### src/rtl/vga_pattern_gen.sv
// VGA test-pattern generator (bars, checker, gradient, bouncing box); button cycles the pattern.
// Latency 2 clocks from pixel/sync inputs to RGB/sync outputs; no backpressure, free-running pixel stream.
module vga_pattern_gen #(
    parameter int H_ACTIVE   = 640,
    parameter int V_ACTIVE   = 480,
    parameter int BOX        = 32,
    parameter int DEB_CYCLES = 250000
) (
    input  logic        clk,
    input  logic        rst,
    input  logic [10:0] h_pixel,
    input  logic [9:0]  v_pixel,
    input  logic        hsync,
    input  logic        vsync,
    input  logic        mode_btn,
    output logic [3:0]  red,
    output logic [3:0]  green,
    output logic [3:0]  blue,
    output logic        hsync_out,
    output logic        vsync_out,
    output logic [1:0]  mode,
    output logic [7:0]  frame_cnt
);

    localparam logic [10:0] H_LIMIT = 11'(H_ACTIVE);
    localparam logic [9:0]  V_LIMIT = 10'(V_ACTIVE);
    localparam logic [10:0] X_MAX   = 11'(H_ACTIVE - BOX);
    localparam logic [9:0]  Y_MAX   = 10'(V_ACTIVE - BOX);
    localparam logic [11:0] BOX_W   = 12'(BOX);
    localparam logic [10:0] BOX_H   = 11'(BOX);
    localparam int          CW      = (DEB_CYCLES > 1) ? $clog2(DEB_CYCLES) : 1;
    localparam logic [CW-1:0] CNT_MAX = CW'(DEB_CYCLES - 1);

    typedef enum logic [1:0] {
        S_IDLE = 2'd0,
        S_WAIT = 2'd1,
        S_HELD = 2'd2
    } state_t;

    logic [10:0]   h_s1;
    logic [9:0]    v_s1;
    logic          act_s1;
    logic          hs_s1;
    logic          vs_s1;

    logic [2:0]    bar;
    logic          in_box;
    logic [3:0]    pix_r;
    logic [3:0]    pix_g;
    logic [3:0]    pix_b;

    logic          frame_tick;
    logic [10:0]   box_x;
    logic [9:0]    box_y;
    logic          dir_x_left;
    logic          dir_y_up;

    logic          btn_meta;
    logic          btn_sync;
    state_t        state;
    state_t        state_nxt;
    logic [CW-1:0] deb_cnt;
    logic [CW-1:0] deb_cnt_nxt;
    logic          mode_inc;

    // Stage 1: capture the pixel coordinate, its visibility and the syncs.
    always_ff @(posedge clk or posedge rst) begin
        if (rst) begin
            h_s1   <= '0;
            v_s1   <= '0;
            act_s1 <= 1'b0;
            hs_s1  <= 1'b1;
            vs_s1  <= 1'b1;
        end else begin
            h_s1   <= h_pixel;
            v_s1   <= v_pixel;
            act_s1 <= (h_pixel < H_LIMIT) && (v_pixel < V_LIMIT);
            hs_s1  <= hsync;
            vs_s1  <= vsync;
        end
    end

    always_comb begin
        bar = 3'd0;
        for (int k = 1; k < 8; k++) begin
            if (h_s1 >= 11'((k * H_ACTIVE) / 8)) begin
                bar = 3'(k);
            end
        end
    end

    assign in_box = (h_s1 >= box_x) && ({1'b0, h_s1} < ({1'b0, box_x} + BOX_W)) &&
                    (v_s1 >= box_y) && ({1'b0, v_s1} < ({1'b0, box_y} + BOX_H));

    // Pattern is chosen with the live mode so a button press shows on the very next pixel.
    always_comb begin
        pix_r = 4'h0;
        pix_g = 4'h0;
        pix_b = 4'h0;
        case (mode)
            2'd0: begin
                pix_r = {4{bar[2]}};
                pix_g = {4{bar[1]}};
                pix_b = {4{bar[0]}};
            end
            2'd1: begin
                if (h_s1[5] ^ v_s1[5]) begin
                    pix_r = 4'hF;
                    pix_g = 4'hF;
                    pix_b = 4'hF;
                end
            end
            2'd2: begin
                pix_r = h_s1[9:6];
                pix_g = v_s1[8:5];
            end
            default: begin
                if (in_box) begin
                    pix_r = 4'hF;
                    pix_g = 4'hF;
                    pix_b = 4'hF;
                end else begin
                    pix_b = 4'h8;
                end
            end
        endcase
        if (!act_s1) begin
            pix_r = 4'h0;
            pix_g = 4'h0;
            pix_b = 4'h0;
        end
    end

    // Stage 2: registered colour with the syncs kept in step.
    always_ff @(posedge clk or posedge rst) begin
        if (rst) begin
            red       <= 4'h0;
            green     <= 4'h0;
            blue      <= 4'h0;
            hsync_out <= 1'b1;
            vsync_out <= 1'b1;
        end else begin
            red       <= pix_r;
            green     <= pix_g;
            blue      <= pix_b;
            hsync_out <= hs_s1;
            vsync_out <= vs_s1;
        end
    end

    // Falling edge of the stage-1 vsync, seen against its stage-2 copy.
    assign frame_tick = vsync_out & ~vs_s1;

    always_ff @(posedge clk or posedge rst) begin
        if (rst) begin
            frame_cnt <= 8'd0;
        end else if (frame_tick) begin
            frame_cnt <= frame_cnt + 8'd1;
        end
    end

    always_ff @(posedge clk or posedge rst) begin
        if (rst) begin
            box_x      <= '0;
            box_y      <= '0;
            dir_x_left <= 1'b0;
            dir_y_up   <= 1'b0;
        end else if (frame_tick) begin
            if (!dir_x_left) begin
                if (box_x == X_MAX) begin
                    dir_x_left <= 1'b1;
                    box_x      <= box_x - 11'd1;
                end else begin
                    box_x <= box_x + 11'd1;
                end
            end else begin
                if (box_x == 11'd0) begin
                    dir_x_left <= 1'b0;
                    box_x      <= 11'd1;
                end else begin
                    box_x <= box_x - 11'd1;
                end
            end
            if (!dir_y_up) begin
                if (box_y == Y_MAX) begin
                    dir_y_up <= 1'b1;
                    box_y    <= box_y - 10'd1;
                end else begin
                    box_y <= box_y + 10'd1;
                end
            end else begin
                if (box_y == 10'd0) begin
                    dir_y_up <= 1'b0;
                    box_y    <= 10'd1;
                end else begin
                    box_y <= box_y - 10'd1;
                end
            end
        end
    end

    always_ff @(posedge clk or posedge rst) begin
        if (rst) begin
            btn_meta <= 1'b0;
            btn_sync <= 1'b0;
        end else begin
            btn_meta <= mode_btn;
            btn_sync <= btn_meta;
        end
    end

    always_ff @(posedge clk or posedge rst) begin
        if (rst) begin
            state   <= S_IDLE;
            deb_cnt <= '0;
        end else begin
            state   <= state_nxt;
            deb_cnt <= deb_cnt_nxt;
        end
    end

    // Debounce: a press must stay high for DEB_CYCLES clocks; HELD blocks auto-repeat.
    always_comb begin
        state_nxt   = state;
        deb_cnt_nxt = deb_cnt;
        mode_inc    = 1'b0;
        case (state)
            S_IDLE: begin
                if (btn_sync) begin
                    state_nxt   = S_WAIT;
                    deb_cnt_nxt = '0;
                end
            end
            S_WAIT: begin
                if (!btn_sync) begin
                    state_nxt   = S_IDLE;
                    deb_cnt_nxt = '0;
                end else if (deb_cnt == CNT_MAX) begin
                    state_nxt = S_HELD;
                    mode_inc  = 1'b1;
                end else begin
                    deb_cnt_nxt = deb_cnt + CW'(1);
                end
            end
            S_HELD: begin
                if (!btn_sync) begin
                    state_nxt = S_IDLE;
                end
            end
            default: begin
                state_nxt   = S_IDLE;
                deb_cnt_nxt = '0;
            end
        endcase
    end

    always_ff @(posedge clk or posedge rst) begin
        if (rst) begin
            mode <= 2'd0;
        end else if (mode_inc) begin
            mode <= mode + 2'd1;
        end
    end

endmodule

### config.mk
export PLATFORM = asap7
export DESIGN_NAME = vga_pattern_gen
export DESIGN_NICKNAME = d
export VERILOG_FILES = /design/src/rtl/vga_pattern_gen.sv
export SDC_FILE = /design/constraint.sdc
export NUM_CORES = 1
export LEC_CHECK = 0
export ABC_AREA = 1
export BUFFER_PORTS_ARGS = -buffer_cell BUFx2_ASAP7_75t_R
export CAP_MARGIN = 10
export CORE_MARGIN = 0.75
export CORE_UTILIZATION = 50
export CORNER = TC
export DETAILED_ROUTE_END_ITERATION = 7
export GPL_TIMING_DRIVEN = 0
export PLACE_DENSITY_LB_ADDON = 0.2
export SYNTH_ARGS = -nofsm -noshare
export SYNTH_HDL_FRONTEND = slang
export SYNTH_SLANG_ARGS = --single-unit
### constraint.sdc
# times in ps, capacitances in fF
create_clock -name clk -period 510 [get_ports clk]
set_input_delay 25.5 -clock clk [delete_from_list [all_inputs] [get_ports clk]]
set_output_delay 25.5 -clock clk [all_outputs]
set_load 0.5 [all_outputs]
==> out/qor.csv, run 1 <==
metric;value;unit
final wirelength;1.650;mm
number of hold violations in the final report;0;
worst skew pair latency;67;ps
synth warn;1;
placed cell count;897;
fraction of layout cells with a size suffix above 1;32.51;%
area grow syn2layout;20.36;%
worst-margin pin slew;107.8;ps
Post-Place Worst Slack;191.9;ps
Hold Crit Class;in2reg;
mapped cell area;89.89;um^2
top-count cell post-synth;DFFASRHQNx1;
1st-iter DRT viols;95;
die area;222.2;um^2
biggest cell delay along the critical path;85;ps
syn avg cell area;0.1366;um^2
Root Buffer;BUFx4;
Final WS setup;189.8;ps
fin crit period;320.2;ps
post-DP HPWL;1.250;mm
most frequent CP cell;NOR3x1;
final setup violation count;0;
clk_skew;4.907;ps
design area;108.2;um^2
Final #Nets;910;
clk sink count;91;
Pwr Total;0.8675;mW
# DRC;0;
total grt overflow;0;
Async SR Flop Fraction;100.0;%
Routed Antenna Nets;0;
startpoint types;register;
hold slack;6.499;ps
I/O pin cnt;50;
routed vias/inst;6.307;
via count;6225;
global router's overall resource usage;9.501;%
setup TNS;0;ps
first-pass GRT wire length;2.786;mm
f_max;3123;MHz
CP endpoint kind;register;
CP Buf/Inv Count;2;
synthesized flop and latch total;91;
Post-Syn Instances;658;
Leak;73.40;nW
TritonCTS buffer count;9;
GP Congestion;0.5558;
Post-synth top cells;DFFASRHQNx1 (91), INVx1 (90), NAND2x1 (63), NOR2x1 (63), AOI21x1 (52);
Cell Count, Final, Fillers Out;987;
worst-path cell chain;INVx1 > NOR2x2 > NAND3x2 > NOR3x1 > AOI21x1 > BUFx6f > NOR3x1 > OAI21x1;
area leader, netlist;DFFASRHQNx1;
Yosys cell types;39;
Worst IR Drop VDD;2193;uV
Max clock buf depth;2;
top_reg_cell synth;DFFASRHQNx1;
RSZ-0062 raised after global routing;false;
height of the die;14.91;um
die span in x;14.91;um
relative slew slack;66.30;%
Critical Path RT;558;ps
Core ar.;177.2;um^2
Std-Cell Rows;49;
Tcrit/Tclk final;62.78;%
slowest stage cell, crit path;DFFASRHQNx1;
number of port buffers;49;
H-tree Lvls;3;
Synth area leaders;DFFASRHQNx1 (38%), AOI21x1 (6.7%), NAND2x1 (6.1%);
Max Cap Viol;0;
Filler cells;916;
sequential area share after synthesis;38.38;%
final slew viol count;0;
DR pass1 iterations;4;
number of global-route vias before repair;6082;
WL/cell;1.672;um
Initial Util;50.73;%
pin count of the biggest net entering global routing;35;
CP Class;reg2reg;
Synth top area share;38.38;%
CTS clock-pin slew for the worst setup and hold paths;28;ps
critical path arrival;368;ps
CTS tree;done;
status;completed;
cell family with most CP delay;simple AND/OR/NAND/NOR gates;
fin util;61.06;%
post-CTS resize count;0;
DP Area;100.9;um^2
Crit Path Max Fanout;9;
pwr/cell area;8019;nW/um^2
Antenna Cells;0;
logic make-up (layout without fill, tap and decap cells):
group                    count (synthesis)  in the layout  synth area share, %
AND/OR/NAND/NOR                        219            219                23.86
AO/OA/AOI/OAI                          170            170                21.23
buffers and inverters                  126            267                7.461
flip-flops                              91             91                38.38
XOR/XNOR                                48             48                8.581
adder cells (fa/ha/maj)                  3              3               0.4380
other                                    1             91              0.04866
path summary, 6_finish.rpt:
path	endpoint	slack, ps	depth (start not counted)	startpoint
min	h_s1[4]	6	4	h_pixel[4]
min in group asynchronous	box_y[2]	8	4	rst
min reg2reg	btn_sync	46	1	btn_meta
max reg2reg	box_x[1]	190	8	box_x[4]
max in group asynchronous	hs_s1	371	6	rst
max	box_x[1]	190	8	box_x[4]
layout by cell type, fill, tap and decap left out, drive strengths merged, types with 9 or more instances in the layout:
cell,n
NAND3,9
AND3,24
AOI21,52
OAI21,35
TIEHI,91
XNOR2,13
BUF,161
NAND2,67
DFFASRHQN,91
INV,106
OA21,13
AO21,41
AND2,23
OAI22,11
NOR2,71
XOR2,35
layout make-up:
type	count	area, um^2	area share [%]
buffer	24	2.056	1.900
clock buffer	12	1.502	1.388
clock inverter	4	0.3645	0.3369
inverter	102	4.680	4.326
multi-input combinational	440	48.64	44.96
sequential	91	34.50	31.89
tap	98	2.858	2.641
tie	91	3.980	3.679
timing repair buffer	125	9.608	8.881
registers in the layout, summed over array words and instances, names as in the netlist, 2 cells and up:
name and count:
h_s1 11, mode 2, state 2, deb_cnt 18, blue 2, box_y 10
box_x 11, frame_cnt 8, red 4, green 4, v_s1 10
routing by layer:
metal	GRT usage (%)	part of all wire, %	routed length [um]	vias to the layer above
M1	-	-	-	2478
M2	20.65	37	614	3451
M3	21.05	55	904	245
M4	1.480	5.0	83	51
M5	2.813	2.8	47	0
M6	0	0	0	0
M7	0	0	0	-
where the power goes:
part / switching, mW / internal, mW
Combinational: 0.275 / 0.221
Clock: 0.0751 / 0.0590
Sequential: 0.0306 / 0.207
repair_timing:
| action | in CTS | in global routing |
|---|---|---|
| hold buffers | 74 | 0 |
| setup buffers | 0 | 0 |
| endpoints found under the hold margin | 56 | 0 |
worst register-to-register path, stage delays in order (launching register included):
cell and delay, ps:
DFFASRHQNx1 85, INVx1 47, NOR2x2 37, NAND3x2 27, NOR3x1 27, AOI21x1 20
BUFx6f 27, NOR3x1 17, OAI21x1 15
No activity file was read; power rests on OpenSTA's default activity.
==> inputs of run 2 (changes only) <==
- clock period: 510 -> 300 ps (I/O delays scaled with it)
==> run 2 against run 1 <==
Clock skew grew 0.46 ps. Register-to-register slack lost 190 ps. Via count increased by 5.6%. Critical path depth increased by 2. Wire length grew 4.8%. Non-clock buffer count is 53 higher. Sequential share of layout area is 1.5 points lower. Worst hold slack improved by 1.6 ps. Combinational power grew 84%. First-iteration DRC count increased by 7.4%. Count of clock-buffer cells in the layout is 2 lower. Critical endpoint is now red[1]. Largest power group unchanged.
==> out/qor.csv, run 2 (same netlist as run 1, synthesis figures left out) <==
metric;value;unit;change
status;completed;;unchanged
height of the die;14.91;um;unchanged
clk_skew;5.371;ps;was 4.907 ps
die area;222.2;um^2;unchanged
Max Cap Viol;0;;unchanged
global router's overall resource usage;9.731;%;was 9.501%
register area;34.50;um^2;unchanged
WL/cell;1.661;um;was 1.672 um
worst skew pair latency;67;ps;about the same
Tcrit/Tclk final;99.94;%;was 62.78%
number of hold violations in the final report;0;;unchanged
routed vias/inst;6.314;;was 6.307
startpoint types;register;;unchanged
Crit Path Max Fanout;8;;was 9
fin util;64.11;%;was 61.06%
max layer used;M5;;unchanged
Hold Crit Class;in2async;;was in2reg
I/O pin cnt;50;;unchanged
via count;6573;;was 6225
setup slack, reg-to-reg;0.2;ps;was 190 ps
H-tree Lvls;3;;unchanged
Filler cells;933;;was 916
RSZ-0062 raised after global routing;true;;was false
Critical Path Start;box_x[6];;was box_x[4]
routed wl M3;956;um;was 904 um
Core ar.;177.2;um^2;unchanged
number of flip-flops in the largest register;18;;unchanged
pwr/cell area;13500;nW/um^2;was 8019 nW/um^2
beginning of the worst register-to-register path;box_x[6];;was box_x[4]
fin crit period;299.8;ps;was 320.2 ps
TritonCTS buffer count;9;;unchanged
clk sink count;91;;unchanged
CP endpoint kind;register;;unchanged
Std-Cell Rows;49;;unchanged
CTS tree;done;;unchanged
Top Registers;deb_cnt x18, box_x x11, h_s1 x11;;unchanged
fraction of layout cells with a size suffix above 1;37.22;%;was 32.51%
die span in x;14.91;um;unchanged
worst r2r dst;red[1];;was box_x[1]
Final #Nets;964;;was 910
area grow syn2layout;26.37;%;was 20.36%
CTS clock-pin slew for the worst setup and hold paths;32;ps;was 28 ps
CP Class;reg2reg;;unchanged
Reg2Reg Depth;10;;was 8
final slew viol count;0;;unchanged
Max clock buf depth;2;;unchanged
number of global-route vias before repair;6282;;was 6082
Root Buffer;BUFx4;;unchanged
Leak;80.14;nW;was 73.40 nW
final setup violation count;0;;unchanged
GP Congestion;0.5600;;was 0.5558
Antenna Cells;0;;unchanged
Final WS setup;0.1845;ps;was 189.8 ps
total grt overflow;0;;unchanged
number of port buffers;49;;unchanged
CP Capture Point;red[1];;was box_x[1]
most frequent cells in the layout;BUFx2 (162), DFFASRHQNx1 (91), TIEHIx1 (91);;was BUFx2 (136), DFFASRHQNx1 (91), TIEHIx1 (91)
Post-Place Worst Slack;-19.69;ps;was 191.9 ps
Worst IR Drop VDD;4268;uV;was 2193 uV
final wirelength;1.729;mm;was 1.650 mm
multi-input logic area;49.11;um^2;was 48.64 um^2
setup TNS;0;ps;unchanged
Initial Util;50.73;%;unchanged
# DRC;0;;unchanged
post-DP HPWL;1.237;mm;was 1.250 mm
1st-iter DRT viols;102;;was 95
Critical Path RT;348;ps;was 558 ps
relative slew slack;73.20;%;was 66.30%
pin count of the biggest net entering global routing;38;;was 35
most common cell after layout, fill and taps aside;BUFx2;;unchanged
Routed Antenna Nets;0;;unchanged
worst-margin pin slew;85.78;ps;was 107.8 ps
M4 routed WL;108;um;was 83 um
f_max;3335;MHz;was 3123 MHz
Top reg by flops;deb_cnt;;unchanged
DR pass1 iterations;4;;unchanged
M2 wire length;627;um;was 614 um
first-pass GRT wire length;2.867;mm;was 2.786 mm
critical path arrival;348;ps;was 368 ps
==> run 2: changes by cell type in the layout (fill, tap and decap cells not counted), moves of 2 or more <==
cell,delta
NOR2x2,+2
BUFx2,+26
INVx2,+3
INVx1,-5
BUFx6f,+4
NOR2x1,-2
BUFx3,+23
INVx6,+2
==> run 2: timing repair <==
item | 4_1_cts | 5_1_grt
setup endpoints to repair | 33 | 26
setup buffers | 10 | 16
hold endpoints to repair | 53 | 0
hold buffers | 101 | 0
cloned | 0 | 1
gates resized for setup | 3 | 11
pin swaps | 2 | 18
==> run 2: worst max-delay path, cell delays in order (launching register included) <==
cell         delay, ps
DFFASRHQNx1         63
BUFx6f              25
NOR2x2              22
NAND3x2             28
NOR2x1              19
INVx2               13
AO21x1              21
NAND2x1             11
OAI21x1             32
NAND3x2             26
AOI21x1             16
==> run 2: worst min-delay path by stage <==
stage | startpoint | end | slack, ps | depth (start not counted)
after floorplan | mode_btn | btn_meta | 5 | 0
after global placement | h_pixel[4] | h_s1[4] | 20 | 1
after detailed placement | h_pixel[4] | h_s1[4] | 20 | 1
after CTS | rst | mode[0] | 6 | 5
after global routing | mode_btn | btn_meta | 6 | 5
final | rst | box_x[9] | 8 | 5
==> run 2: metrics by stage <==
| step | hold WS, ps | total power, mW | cell area, um^2 | cells |
|---|---|---|---|---|
| finish | 8.102 | 1.534 | 113.6 | 1041 |
| CTS | 6.344 | 1.495 | 111.4 | 1024 |
| floorplan | 4.624 | 1.146 | 93.84 | 748 |
| detailed placement | 20.46 | 1.236 | 100.9 | 897 |
| global route | 6.016 | 1.596 | 113.6 | 1041 |
| global placement | 20.37 | 1.221 | 100.3 | 895 |
==> run 2: final cells by class <==
| cell class | count | area share (%) |
|---|---|---|
| multi-input cells | 441 | 43.23 |
| flip-flops and latches | 91 | 30.37 |
| repair buffers | 178 | 12.30 |
| inverters | 102 | 4.210 |
| tie cells | 91 | 3.504 |
| well taps | 98 | 2.516 |
| plain buffers | 24 | 1.925 |
| clock buffers | 10 | 0.9883 |
| clock inverters | 6 | 0.9626 |
==> run 2: metal layers <==
metal	GRT usage [%]	vias up
M5	2.408	0
M2	21.32	3657
M6	0	0
M4	1.568	39
M1	-	2587
M7	0	-
M3	21.71	290
==> run 2: where the power goes <==
group | total, mW | leakage, nW | switching [mW] | internal [mW]
clock network | 0.225 | 2.24 | 0.143 | 0.0826
registers | 0.395 | 15.1 | 0.0437 | 0.351
logic | 0.913 | 62.8 | 0.493 | 0.420
total | 1.53 | 80.1 | 0.680 | 0.854
==> inputs of run 3 (changes only) <==
- CORE_UTILIZATION: 50 -> 58
==> run 3 against run 2 <==
The flow now finishes with violations (setup timing). First-iteration DRC count is 25% higher. Sequential share of layout area rose by 0.15 points. Cell area is 0.49% lower. Clock skew increased by 0.095 ps. Non-clock buffer count rose by 1. Critical path type unchanged. Highest routed layer unchanged.
==> out/qor.csv, run 3 (same netlist as run 1, synthesis figures left out) <==
metric;value;unit;change
CTS clock-pin slew for the worst setup and hold paths;30;ps;was 32 ps
Leak;79.98;nW;was 80.14 nW
height of the die;13.95;um;was 14.91 um
number of global-route vias before repair;6260;;was 6282
fraction of layout cells with a size suffix above 1;37.65;%;was 37.22%
Cell Count, Final, Fillers Out;1033;;was 1041
# DRC;0;;unchanged
startpoint types;register;;unchanged
Routed Antenna Nets;0;;unchanged
Antenna Cells;0;;unchanged
grt M4 use;2.953;%;was 1.568%
GP Congestion;0.5649;;was 0.5600
register area;34.50;um^2;unchanged
fin util;74.91;%;was 64.11%
final slew viol count;0;;unchanged
DR pass1 iterations;4;;unchanged
clock power share;13.3;%;was 14.7%
Hold Crit Class;in2reg;;was in2async
area grow syn2layout;25.76;%;was 26.37%
first-pass GRT wire length;2.869;mm;was 2.867 mm
number of port buffers;49;;unchanged
most frequent cells in the layout;BUFx2 (161), DFFASRHQNx1 (91), TIEHIx1 (91);;was BUFx2 (162), DFFASRHQNx1 (91), TIEHIx1 (91)
placed cell count;889;;was 897
Root Buffer;BUFx4;;unchanged
Max clock buf depth;2;;unchanged
Reg2Reg Depth;11;;was 10
f_max;3299;MHz;was 3335 MHz
worst-margin pin slew;108.8;ps;was 85.78 ps
Filler cells;741;;was 933
Comb pwr share;60.3;%;was 59.5%
relative slew slack;66.00;%;was 73.20%
critical path arrival;350;ps;was 348 ps
total grt overflow;0;;unchanged
I/O pin cnt;50;;unchanged
worst r2r dst;green[1];;was red[1]
Psw;0.6764;mW;was 0.6799 mW
setup slack, reg-to-reg;-3;ps;was 0.2 ps
CP Capture Point;green[1];;was red[1]
DP Area;100.7;um^2;was 100.9 um^2
die span in x;13.95;um;was 14.91 um
Worst IR Drop VDD;4429;uV;was 4268 uV
CP endpoint kind;register;;unchanged
1st-iter DRT viols;128;;was 102
TritonCTS buffer count;9;;unchanged
beginning of the worst register-to-register path;box_y[5];;was box_x[6]
status;finished with violations;;was completed
design area;113.0;um^2;was 113.6 um^2
Core ar.;150.9;um^2;was 177.2 um^2
GRT M2 Usage;23.73;%;was 21.32%
Final #Nets;965;;was 964
hold slack;3.705;ps;was 8.102 ps
final wirelength;1.742;mm;was 1.729 mm
routed vias/inst;6.372;;was 6.314
Int Power;0.8377;mW;was 0.8535 mW
H-tree Lvls;3;;unchanged
Critical Path RT;347;ps;was 348 ps
CTS tree;done;;unchanged
multi-input logic area;49.32;um^2;was 49.11 um^2
CP Class;reg2reg;;unchanged
clk_skew;5.466;ps;was 5.371 ps
Initial Util;59.57;%;was 50.73%
post-DP HPWL;1.224;mm;was 1.237 mm
Final WS setup;-3.110;ps;was 0.1845 ps
M3 usage;26.35;%;was 21.71%
die area;194.5;um^2;was 222.2 um^2
Critical Path Start;box_y[5];;was box_x[6]
Crit Path Max Fanout;6;;was 8
fin crit period;303.1;ps;was 299.8 ps
via count;6582;;was 6573
RSZ-0062 raised after global routing;true;;unchanged
clk sink count;91;;unchanged
number of flip-flops in the largest register;18;;unchanged
pin count of the biggest net entering global routing;34;;was 38
Tcrit/Tclk final;101.0;%;was 99.94%
Post-Place Worst Slack;-17.13;ps;was -19.69 ps
failing checks;setup timing;;
Flop pwr share;26.3;%;was 25.8%
most used routing layer;M3;;unchanged
Max Cap Viol;0;;unchanged
most common cell after layout, fill and taps aside;BUFx2;;unchanged
Net Sw Frac;44.67;%;was 44.34%
final setup violation count;6;;was 0
global router's overall resource usage;11.40;%;was 9.731%
worst skew pair latency;68;ps;was 67 ps
number of hold violations in the final report;0;;unchanged
Std-Cell Rows;45;;was 49
Top Registers;deb_cnt x18, box_x x11, h_s1 x11;;unchanged
WL/cell;1.686;um;was 1.661 um
pwr/cell area;13400;nW/um^2;was 13500 nW/um^2
Top reg by flops;deb_cnt;;unchanged
## run 3: layout make-up
| class | instances | area share (%) |
|---|---|---|
| Tap cell | 90 | 2.322 |
| Clock buffer | 9 | 0.8126 |
| Sequential cell | 91 | 30.52 |
| Timing Repair Buffer | 179 | 12.40 |
| Tie cell | 91 | 3.521 |
| Buffer | 24 | 1.832 |
| Inverter | 102 | 4.244 |
| Multi-Input combinational cell | 441 | 43.63 |
| Clock inverter | 6 | 0.7223 |
## run 3: worst min-delay path by stage
stage                    end  startpoint  cells after the start
floorplan           btn_meta    mode_btn                      0
global placement     h_s1[4]  h_pixel[4]                      1
detailed placement   h_s1[3]  h_pixel[3]                      1
CTS                  v_s1[9]  v_pixel[9]                      4
global route         v_s1[9]  v_pixel[9]                      4
finish               v_s1[9]  v_pixel[9]                      4
## run 3: per-stage QoR
step | setup TNS, ps | power (mW)
final | -13.42 | 1.514
after global routing | -138.9 | 1.570
after CTS | -12.37 | 1.481
after detailed placement | -324.0 | 1.236
after global placement | -214.5 | 1.219
after floorplan | 0 | 1.146
## run 3: layer usage
| layer | up-vias | wire, um |
|---|---|---|
| M7 | - | 0 |
| M6 | 0 | 0 |
| M5 | 0 | 35 |
| M4 | 35 | 133 |
| M3 | 337 | 979 |
| M2 | 3621 | 594 |
| M1 | 2589 | - |
## run 3: power groups by stage
stage / clock network, mW / logic [mW] / registers, mW
after floorplan: 0 / 0.739 / 0.407
after global placement: 0 / 0.807 / 0.412
after detailed placement: 0 / 0.823 / 0.413
after CTS: 0.204 / 0.879 / 0.398
after global routing: 0.214 / 0.954 / 0.402
final: 0.202 / 0.913 / 0.399
## run 3: critical path, stage by stage (launching register included)
cell and delay, ps:
DFFASRHQNx1 65, BUFx6f 26, NOR2x2 22, XOR2x1 33
NAND2x1 17, NAND2x2 18, NOR2x2 14, NAND2x2 13
NOR2x2 14, NOR2x2 20, NAND3x2 21, AOI21x1 16
## run 3: timing repair
item	4_1_cts	5_1_grt
setup buffers	10	17
hold endpoints to repair	53	0
endpoints found under the setup margin	27	27
gates resized for setup	4	13
pin swaps	6	19
hold buffers	100	0
cloned	1	1
